`config.mk`:
```
export PLATFORM = ihp-sg13g2
export DESIGN_NAME = param_counter
export DESIGN_NICKNAME = d
export VERILOG_FILES = /design/src/rtl/param_counter.sv
export SDC_FILE = /design/constraint.sdc
export NUM_CORES = 1
export LEC_CHECK = 0
export BUFFER_PORTS_ARGS = -buffer_cell sg13g2_buf_4
export CAP_MARGIN = 20
export CORE_ASPECT_RATIO = 0.9
export CORE_MARGIN = 35
export CORE_UTILIZATION = 45
export DETAILED_ROUTE_END_ITERATION = 12
export PLACE_DENSITY_LB_ADDON = 0.08
export SYNTH_ARGS = -nofsm -noshare
export SYNTH_HDL_FRONTEND = slang
export SYNTH_SLANG_ARGS = --single-unit
```
`constraint.sdc`:
```
create_clock -name clk -period 1.26 [get_ports clk]
set_clock_uncertainty 0.05 [all_clocks]
set_input_delay 0.063 -clock clk [delete_from_list [all_inputs] [get_ports clk]]
set_output_delay 0.063 -clock clk [all_outputs]
set_load 0.005 [all_outputs]
```
`src/rtl/param_counter.sv`:
```
// Parametrised up/down counter with prescaler, load, wrap modes and status flags.
// Optional capture register enabled by defining PARAM_COUNTER_CAPTURE_EN.
module param_counter #(
    parameter int WIDTH      = 8,
    parameter int PRESCALE_W = 4
) (
    input  logic                  clk,
    input  logic                  rst,
    input  logic                  en,
    input  logic                  up,
    input  logic [1:0]            mode,
    input  logic [WIDTH-1:0]      limit,
    input  logic [PRESCALE_W-1:0] presc,
    input  logic                  load,
    input  logic [WIDTH-1:0]      load_val,
    input  logic                  clr_flags,
`ifdef PARAM_COUNTER_CAPTURE_EN
    input  logic                  cap,
    output logic [WIDTH-1:0]      cap_val,
`endif
    output logic [WIDTH-1:0]      count,
    output logic                  tc,
    output logic                  wrapped,
    output logic                  done
);

    localparam logic [1:0] MODE_FREE = 2'd0;
    localparam logic [1:0] MODE_MOD  = 2'd1;
    localparam logic [1:0] MODE_ONE  = 2'd2;
    localparam logic [1:0] MODE_HOLD = 2'd3;

    logic [PRESCALE_W-1:0] p;
    logic [PRESCALE_W-1:0] p_nxt;
    logic [WIDTH-1:0]      count_nxt;
    logic                  active;
    logic                  fire;
    logic                  term;
    logic                  step_ok;
    logic                  tc_nxt;
    logic                  done_nxt;

    always_comb begin
        active = en && (mode != MODE_HOLD);
        fire   = active && (p == presc);
        p_nxt  = p;
        if (active) begin
            p_nxt = fire ? '0 : p + 1'b1;
        end
    end

    always_comb begin
        unique case (mode)
            MODE_FREE: term = up ? (count == '1) : (count == '0);
            MODE_MOD,
            MODE_ONE:  term = up ? (count >= limit) : (count == '0);
            default:   term = 1'b0;
        endcase
    end

    // A finished one-shot swallows steps until reloaded.
    assign step_ok = fire && !((mode == MODE_ONE) && done);

    always_comb begin
        count_nxt = count;
        tc_nxt    = 1'b0;
        done_nxt  = done;
        if (step_ok) begin
            if (term) begin
                tc_nxt = 1'b1;
                unique case (mode)
                    MODE_FREE: count_nxt = up ? '0 : '1;
                    MODE_MOD:  count_nxt = up ? '0 : limit;
                    MODE_ONE:  done_nxt  = 1'b1;
                    default:   count_nxt = count;
                endcase
            end else begin
                count_nxt = up ? count + 1'b1 : count - 1'b1;
            end
        end
    end

    always_ff @(posedge clk) begin
        if (rst) begin
            count   <= '0;
            p       <= '0;
            tc      <= 1'b0;
            wrapped <= 1'b0;
            done    <= 1'b0;
        end else if (load) begin
            count <= load_val;
            p     <= '0;
            tc    <= 1'b0;
            done  <= 1'b0;
            if (clr_flags) begin
                wrapped <= 1'b0;
            end
        end else begin
            count <= count_nxt;
            p     <= p_nxt;
            tc    <= tc_nxt;
            done  <= done_nxt;
            if (tc_nxt) begin
                wrapped <= 1'b1;
            end else if (clr_flags) begin
                wrapped <= 1'b0;
            end
        end
    end

`ifdef PARAM_COUNTER_CAPTURE_EN
    always_ff @(posedge clk) begin
        if (rst) begin
            cap_val <= '0;
        end else if (cap) begin
            cap_val <= count;
        end
    end
`endif

endmodule

```
==> reports/metrics.yaml, run 1 <==
grt-ovfl-total: 0
period_minus_slack_ns: 1.37
grt_pass1_vias: 1689
timing.final.crit_share: 1.08
grt_max_degree: 9
fin_area_um2: 3630
place_congestion: 0.517
peakVddDrop_mv: 4.27
wl_per_cell_um: 25.7
drv_fanout: 0
hold_path_class: "in -> reg"
rsz0062_at_grt: "true"
synth.avg_cell_area_um2: 13.2
drc: 0
syn_inst: 185
path_delay_family: "buffers and inverters"
antenna_found_initial: 0
placed_area_um2: 3350
syn_area_um2: 2450
coreArea_um2: 4970
htree_levels: 2
path_class: "reg -> reg"
numPortBuffers: 38
route.vias.total: 1653
drv_slew: 0
antenna_cells: 0
drtIter0Drc: 127
critPathMaxFanout: 7
final_common_cell: "buf_4"
cp_num_buf_inv: 4
yosys.area.top_type: "dfrbpq_1"
final_cells: 292
die_w_um: 148
critPathCaptureType: "flip-flop"
cp-start-kind: "flip-flop"
routed_wirelength_mm: 7.50
nWellTaps: 0
clkTransAtPathRegs_ns: 0.05
maxCapViolCount: 0
grt.total_usage: 0.0478
cts_buffers: 5
yosys-top-cells-area: "dfrbpq_1 30%, o21ai_1 8.5%, xnor2_1 5.9%, a21oi_1 5.2%, mux2_1 5.2%"
cts_max_path_buffers: 2
ys_warn_count: 1
root_buffer: "buf_4"
synth_cell_types: 32
die_area_um2: 20700
layout-drive-gt1-share: 0.260
ys_ff_latch: 15
cp.arrival_ns: 1.38
synthDominantCellAreaShare: 0.300
clkSinkCount: 15
dp_hpwl_mm: 5.92
fp-row-count: 17
required_ns: 1.28
fmax_ghz: 0.732
cts_tree: "done"
path_cells: "inv_1, a21oi_2, o21ai_1, buf_2, a21oi_2, or2_2, buf_1, buf_1, a21oi_1, nor2b_1"
critPathMaxStageDelay_ns: 0.22
die_h_um: 140
boundaryPins: 39
finalHoldViolations: 0
placed_cells: 274
via_per_inst: 5.66
violations: "negative setup slack"
slew_headroom: 0.880
layout_setup_ws_ns: -0.106
ys_seq_area_frac: 0.300
final_nets: 319
leakagePower_nw: 110
power_density_nw_per_um2: 363
final_cell_mix: "45 x buf_4, 42 x buf_1, 23 x o21ai_1"
critPathSlowestCell: "dfrbpq_2"
area_delta_synth_final_pct: 48.3
drt-pass1-iter-count: 4
grt_pass1_wl_mm: 11.2
worst_slew_pin_slew_ns: 0.300
status: "complete, but fails checks"
ant_nets: 0
initial_core_util: 0.493
setup_violations: 9
insertion_delay_ns: 0.19
metal layers:
metal | global-route usage | up-vias | wire length, um
Metal1 | - | 847 | -
Metal2 | 0.115 | 743 | 3850
Metal3 | 0.0790 | 63 | 3270
Metal4 | 0.00106 | 0 | 369
Metal5 | 0 | - | 0
final cells by class:
| type | count | area [um^2] |
|---|---|---|
| clock inverter | 1 | 5.44 |
| timing repair buffer | 90 | 991 |
| multi-input combinational | 153 | 1630 |
| fill | 227 | 1340 |
| clock buffer | 7 | 87.1 |
| tie | 15 | 109 |
| inverter | 11 | 61.7 |
| sequential | 15 | 746 |
worst register-to-register path: stages, from the launching register on:
cell and delay (ns):
dfrbpq_2 0.22, inv_1 0.07, a21oi_2 0.08, o21ai_1 0.16
buf_2 0.13, a21oi_2 0.04, or2_2 0.22, buf_1 0.10
buf_1 0.06, a21oi_1 0.07, nor2b_1 0.05
kinds of logic after synthesis:
group / synth area share
mux: 0.0519
flops: 0.300
other cells: 0.00297
simple gates: 0.323
xor+xnor: 0.101
compound gates: 0.171
buf+inv: 0.0490
power breakdown:
part / switching, W / internal (W)
combinational: 0.000158 / 0.000176
sequential: 0.0000120 / 0.000668
clock: 0.000135 / 0.000166
final timing paths:
path	from	slack, ns	depth (start not counted)	endpoint
max	count[6]	-0.11	10	done
min	clr_flags	0.06	3	wrapped
max reg2reg	count[6]	-0.11	10	done
min reg2reg	wrapped	0.26	1	wrapped
state kept, by name, summed over array words and instances (netlist names):
name,count
count,8
wrapped,1
tc,1
done,1
p,4
synthesized netlist by cell type:
| cell type | number |
|---|---|
| buf_8 | 1 |
| a22oi_1 | 4 |
| a21o_1 | 2 |
| and3_1 | 2 |
| and2_1 | 5 |
| nor3_1 | 8 |
| tiehi | 1 |
| nand3b_1 | 2 |
| buf_4 | 1 |
| or2_1 | 1 |
| and4_1 | 1 |
| nand2b_2 | 2 |
| nand3_1 | 3 |
| nor4_2 | 2 |
| mux2_1 | 7 |
| nor2b_2 | 1 |
| o21ai_1 | 23 |
| inv_1 | 11 |
| xnor2_1 | 10 |
| nand2b_1 | 7 |
| dfrbpq_1 | 15 |
| a21oi_1 | 14 |
| buf_1 | 3 |
| nor2b_1 | 10 |
| nor4_1 | 3 |
| nand2_2 | 1 |
| nor2_1 | 17 |
| xor2_1 | 7 |
| nor3_2 | 1 |
| a221oi_1 | 1 |
| nand4_1 | 3 |
| nand2_1 | 16 |
stage by stage:
stage | util | setup TNS (ns) | power (W) | hold WS (ns) | setup WS (ns)
after detailed placement | 0.675 | -1.19 | 0.000990 | 0.243 | -0.164
after global placement | 0.675 | -0.551 | 0.000981 | 0.237 | -0.0782
after floorplan | - | -0.0425 | 0.000854 | 0.140 | -0.00752
after CTS | 0.725 | -0.309 | 0.00131 | 0.0468 | -0.0600
final | 0.730 | -0.767 | 0.00132 | 0.0614 | -0.106
after global routing | 0.730 | -1.42 | 0.00137 | 0.0436 | -0.180
repair_timing:
action / in CTS / in global routing
gates resized for setup: 14 / 8
setup endpoints to repair: 10 / 11
setup buffers: 9 / 3
pin swaps: 11 / 10
hold buffers: 0 / 0
Power figures use the tool's default switching activity.
==> run 2, diff against run 1 <==
PLACE_DENSITY = 0.69   (was unset)
PLACE_DENSITY_LB_ADDON = unset   (was 0.08)
==> reports/metrics.yaml, run 2 (synthesis results as in run 1) <==
timing.final.crit_share: 1.07
drt-pass1-iter-count: 4
antenna_cells: 0
p_switching_w: 0.000297
ant_nets: 0
grt_max_degree: 9
period_minus_slack_ns: 1.34
wirelength_metal2_mm: 3.36
routed_wirelength_mm: 6.85
final_common_cell: "buf_1"
status: "complete, but fails checks"
grt_pass1_vias: 1643
fp-row-count: 17
die_h_um: 140
cp_num_buf_inv: 1
wl_per_cell_um: 23.4
combPwrFrac: 0.253
critPathSlowestCell: "dfrbpq_2"
metal4_length_um: 219
required_ns: 1.27
cp-start-kind: "flip-flop"
cts_buffers: 5
top_register: "count"
cp.arrival_ns: 1.35
final_cell_mix: "46 x buf_1, 43 x buf_4, 23 x o21ai_1"
dp_hpwl_mm: 5.68
initial_core_util: 0.493
antenna_found_initial: 0
boundaryPins: 39
htree_levels: 2
route.vias.total: 1603
die_w_um: 148
power_density_nw_per_um2: 358
drc: 0
numPortBuffers: 38
via_per_inst: 5.47
reg2reg_depth: 8
area_delta_synth_final_pct: 49.9
layout_setup_ws_ns: -0.0830
r2r_start: "count[6]"
path_class: "reg -> reg"
coreArea_um2: 4970
hold_depth: 3
insertion_delay_ns: 0.19
largest_reg_flops: 8
internal_power_w: 0.00101
r2r-end: "count[0]"
hold_path_class: "in -> reg"
reg2reg_slack_ns: -0.08
total_power_w: 0.00131
grt.total_usage: 0.0446
path_delay_family: "simple AND/OR/NAND/NOR gates"
min_from: "load_val[7]"
peakVddDrop_mv: 2.99
grt_pass1_wl_mm: 10.5
rsz0062_at_grt: "true"
die_area_um2: 20700
drv_slew: 0
routed-wl-metal3_mm: 3.27
grt-ovfl-total: 0
holdBufCountCts: 0
pwr-share-seq: 0.519
cts_tree: "done"
setup_violations: 9
clkSinkCount: 15
final_nets: 320
layout-drive-gt1-share: 0.263
cts_max_path_buffers: 2
violations: "negative setup slack"
drtIter0Drc: 133
p_clk_frac: 0.228
maxCapViolCount: 0
post-place-ws_ns: -0.0922
path_cells: "nor4_2, and3_1, nand2_2, o21ai_1, or2_1, buf_2, mux2_1, o21ai_1"
reg_top3: "count (8), p (4)"
switching_share: 0.226
leakagePower_nw: 107
nWellTaps: 0
clkTransAtPathRegs_ns: 0.05
finalHoldViolations: 0
slew_headroom: 0.888
critPathMaxFanout: 5
worst_slew_pin_slew_ns: 0.282
critPathMaxStageDelay_ns: 0.21
drv_fanout: 0
cp_common_cell: "o21ai_1"
holdPathEnd: "count[7]"
fmax_ghz: 0.745
place_congestion: 0.526
critPathCaptureType: "flip-flop"
root_buffer: "buf_4"
==> run 2: cell count changes in the layout (fill, tap and decap cells not counted), sizes merged <==
cell	previous run	this run
buf	97	98
==> run 2: cell type report <==
class	count	area [um^2]
multi-input combinational	153	1640
clock buffer	7	87.1
clock inverter	1	5.44
inverter	11	61.7
timing repair buffer	91	1010
sequential	15	749
fill	243	1300
tie	15	109
==> run 2: what timing repair did <==
| item | 4_1_cts | 5_1_grt |
|---|---|---|
| endpoints found under the hold margin | 0 | 0 |
| setup endpoints to repair | 10 | 11 |
| gates resized for setup | 8 | 15 |
| gates cloned | 0 | 0 |
| setup buffers | 3 | 6 |
| pin swaps | 3 | 13 |
==> run 2: worst max-delay path by stage <==
stage                     startpoint  endpoint  slack [ns]  cells after the start
after floorplan             count[1]  count[0]      -0.008                      8
after global placement      count[4]  count[7]       -0.06                      8
after detailed placement    count[4]  count[0]       -0.09                      8
after CTS                   count[6]  count[0]       -0.06                      8
after global routing        count[2]  count[0]       -0.15                      8
final                       count[6]  count[0]       -0.08                      8
==> run 2: worst min-delay path: stages <==
cell	delay, ns
buf_4	0.06
a22oi_1	0.07
o21ai_1	0.05
==> run 2: per-stage QoR <==
stage | util | hold slack, ns | instance area, um^2 | instances | setup TNS [ns]
after floorplan | - | 0.140 | 2550 | 199 | -0.0425
after global placement | 0.682 | 0.235 | 3390 | 277 | -0.362
after detailed placement | 0.682 | 0.230 | 3390 | 277 | -0.631
after CTS | 0.716 | 0.0248 | 3550 | 287 | -0.315
after global routing | 0.738 | 0.0266 | 3670 | 293 | -1.15
final | 0.738 | 0.0265 | 3670 | 293 | -0.513
==> run 2: power groups by stage <==
stage | registers [W] | clock network (W) | logic, W
finish | 0.000680 | 0.000299 | 0.000332
global route | 0.000682 | 0.000322 | 0.000362
CTS | 0.000679 | 0.000305 | 0.000319
detailed placement | 0.000683 | 0 | 0.000313
global placement | 0.000683 | 0 | 0.000307
floorplan | 0.000688 | 0 | 0.000165
==> run 2: layer usage <==
metal,GRT usage,share of wire
Metal2,0.100,0.49
Metal3,0.0802,0.48
Metal4,0,0.032
Metal5,0,0
==> run 3, diff against run 2 <==
PLACE_DENSITY = 0.67   (was 0.69)
clock period = 1.25 ns   (was 1.26 ns; I/O delays follow)
==> reports/metrics.yaml, run 3 (synthesis results as in run 1) <==
holdBufCountCts: 0
cts_buffers: 5
grt_pass1_wl_mm: 11.0
largest_reg_flops: 8
cts_max_path_buffers: 2
power_density_nw_per_um2: 359
setup_violations: 10
routed-wl-metal3_mm: 3.23
finalHoldViolations: 0
coreArea_um2: 4970
route.vias.total: 1712
grt_max_degree: 9
boundaryPins: 39
reg_top3: "count (8), p (4)"
numPortBuffers: 38
fp-row-count: 17
period_minus_slack_ns: 1.43
drc: 0
slew_headroom: 0.884
path_class: "reg -> reg"
peakVddDrop_mv: 3.85
wirelength_metal2_mm: 3.44
violations: "negative setup slack"
wl_per_cell_um: 25.5
clkTransAtPathRegs_ns: 0.04
ant_nets: 0
layout-drive-gt1-share: 0.241
drv_fanout: 0
post-place-ws_ns: -0.133
initial_core_util: 0.493
combPwrFrac: 0.259
status: "complete, but fails checks"
holdWs_ns: 0.0421
antenna_found_initial: 0
fin_area_um2: 3620
cts_tree: "done"
antenna_cells: 0
grt.total_usage: 0.0475
top_register: "count"
layout_setup_ws_ns: -0.177
place_congestion: 0.507
metal4_length_um: 736
die_h_um: 140
switching_share: 0.230
area_delta_synth_final_pct: 47.9
htree_levels: 2
grt-ovfl-total: 0
critPathMaxFanout: 6
min_from: "load_val[7]"
drtIter0Drc: 122
nWellTaps: 0
worst_slew_pin_slew_ns: 0.290
via_per_inst: 5.88
die_area_um2: 20700
placed_area_um2: 3350
die_w_um: 148
critPathLaunch: "count[6]"
drv_slew: 0
internal_power_w: 0.00100
maxCapViolCount: 0
dp_hpwl_mm: 5.84
fmax_ghz: 0.701
fillers: 244
critPathCaptureType: "flip-flop"
rsz0062_at_grt: "true"
timing.final.crit_share: 1.14
insertion_delay_ns: 0.18
topRoutingLayerUsed: "Metal5"
leakagePower_nw: 110
cp-start-kind: "flip-flop"
final_nets: 320
hold_path_class: "in -> reg"
root_buffer: "buf_4"
grt_pass1_vias: 1668
r2r_start: "count[6]"
final_cell_mix: "45 x buf_4, 45 x buf_1, 23 x o21ai_1"
pwr-share-seq: 0.528
routed_wirelength_mm: 7.43
drt-pass1-iter-count: 4
cp.arrival_ns: 1.43
p_clk_frac: 0.213
clkSinkCount: 15
required_ns: 1.25
p_switching_w: 0.000298
-- run 3: metrics by stage --
stage	total power (W)	std cells	TNS [ns]	util
2_1_floorplan	0.000861	199	-0.103	-
3_3_place_gp	0.000993	272	-0.705	0.675
3_5_place_dp	0.00100	272	-0.899	0.675
4_1_cts	0.00129	288	-0.427	0.720
5_1_grt	0.00135	291	-1.85	0.729
6_report	0.00130	291	-1.33	0.729
-- run 3: path summary, 6_finish.rpt --
check	slack, ns	cells after the start	end
worst max-delay path	-0.18	9	count[7]
worst max register to register	-0.18	9	count[7]
worst min-delay path	0.04	3	count[7]
worst min register to register	0.27	1	wrapped
-- run 3: cell type report --
class	count	area, um^2	area share
repair buffers	91	991	0.274
flip-flops and latches	15	742	0.205
inverters	11	59.9	0.0165
clock inverters	1	5.44	0.00150
multi-input cells	153	1640	0.453
tie cells	15	109	0.0301
clock buffers	5	72.6	0.0201
-- run 3: power by group through the flow --
stage                     clock network [W]  registers [W]  logic [W]
after floorplan                           0       0.000694   0.000167
after CTS                          0.000283       0.000685   0.000325
after detailed placement                  0       0.000691   0.000312
final                              0.000276       0.000685   0.000336
after global routing               0.000305       0.000686   0.000362
after global placement                    0       0.000690   0.000303
-- run 3: worst max-delay path: stages (launching register included) --
cell	delay, ns
dfrbpq_2	0.21
nand3b_1	0.10
buf_1	0.08
and3_1	0.11
o21ai_1	0.10
o21ai_1	0.16
or2_1	0.14
buf_8	0.10
mux2_1	0.16
o21ai_1	0.09
-- run 3: routing by layer --
| metal | GRT usage | vias to the layer above |
|---|---|---|
| Metal1 | - | 847 |
| Metal2 | 0.115 | 751 |
| Metal3 | 0.0758 | 110 |
| Metal4 | 0.00341 | 4 |
| Metal5 | 0 | - |
-- run 3: timing repair --
| action | CTS | global route |
|---|---|---|
| setup buffers | 10 | 5 |
| pin swaps | 7 | 11 |
| gates resized for setup | 12 | 2 |
| setup endpoints to repair | 10 | 11 |
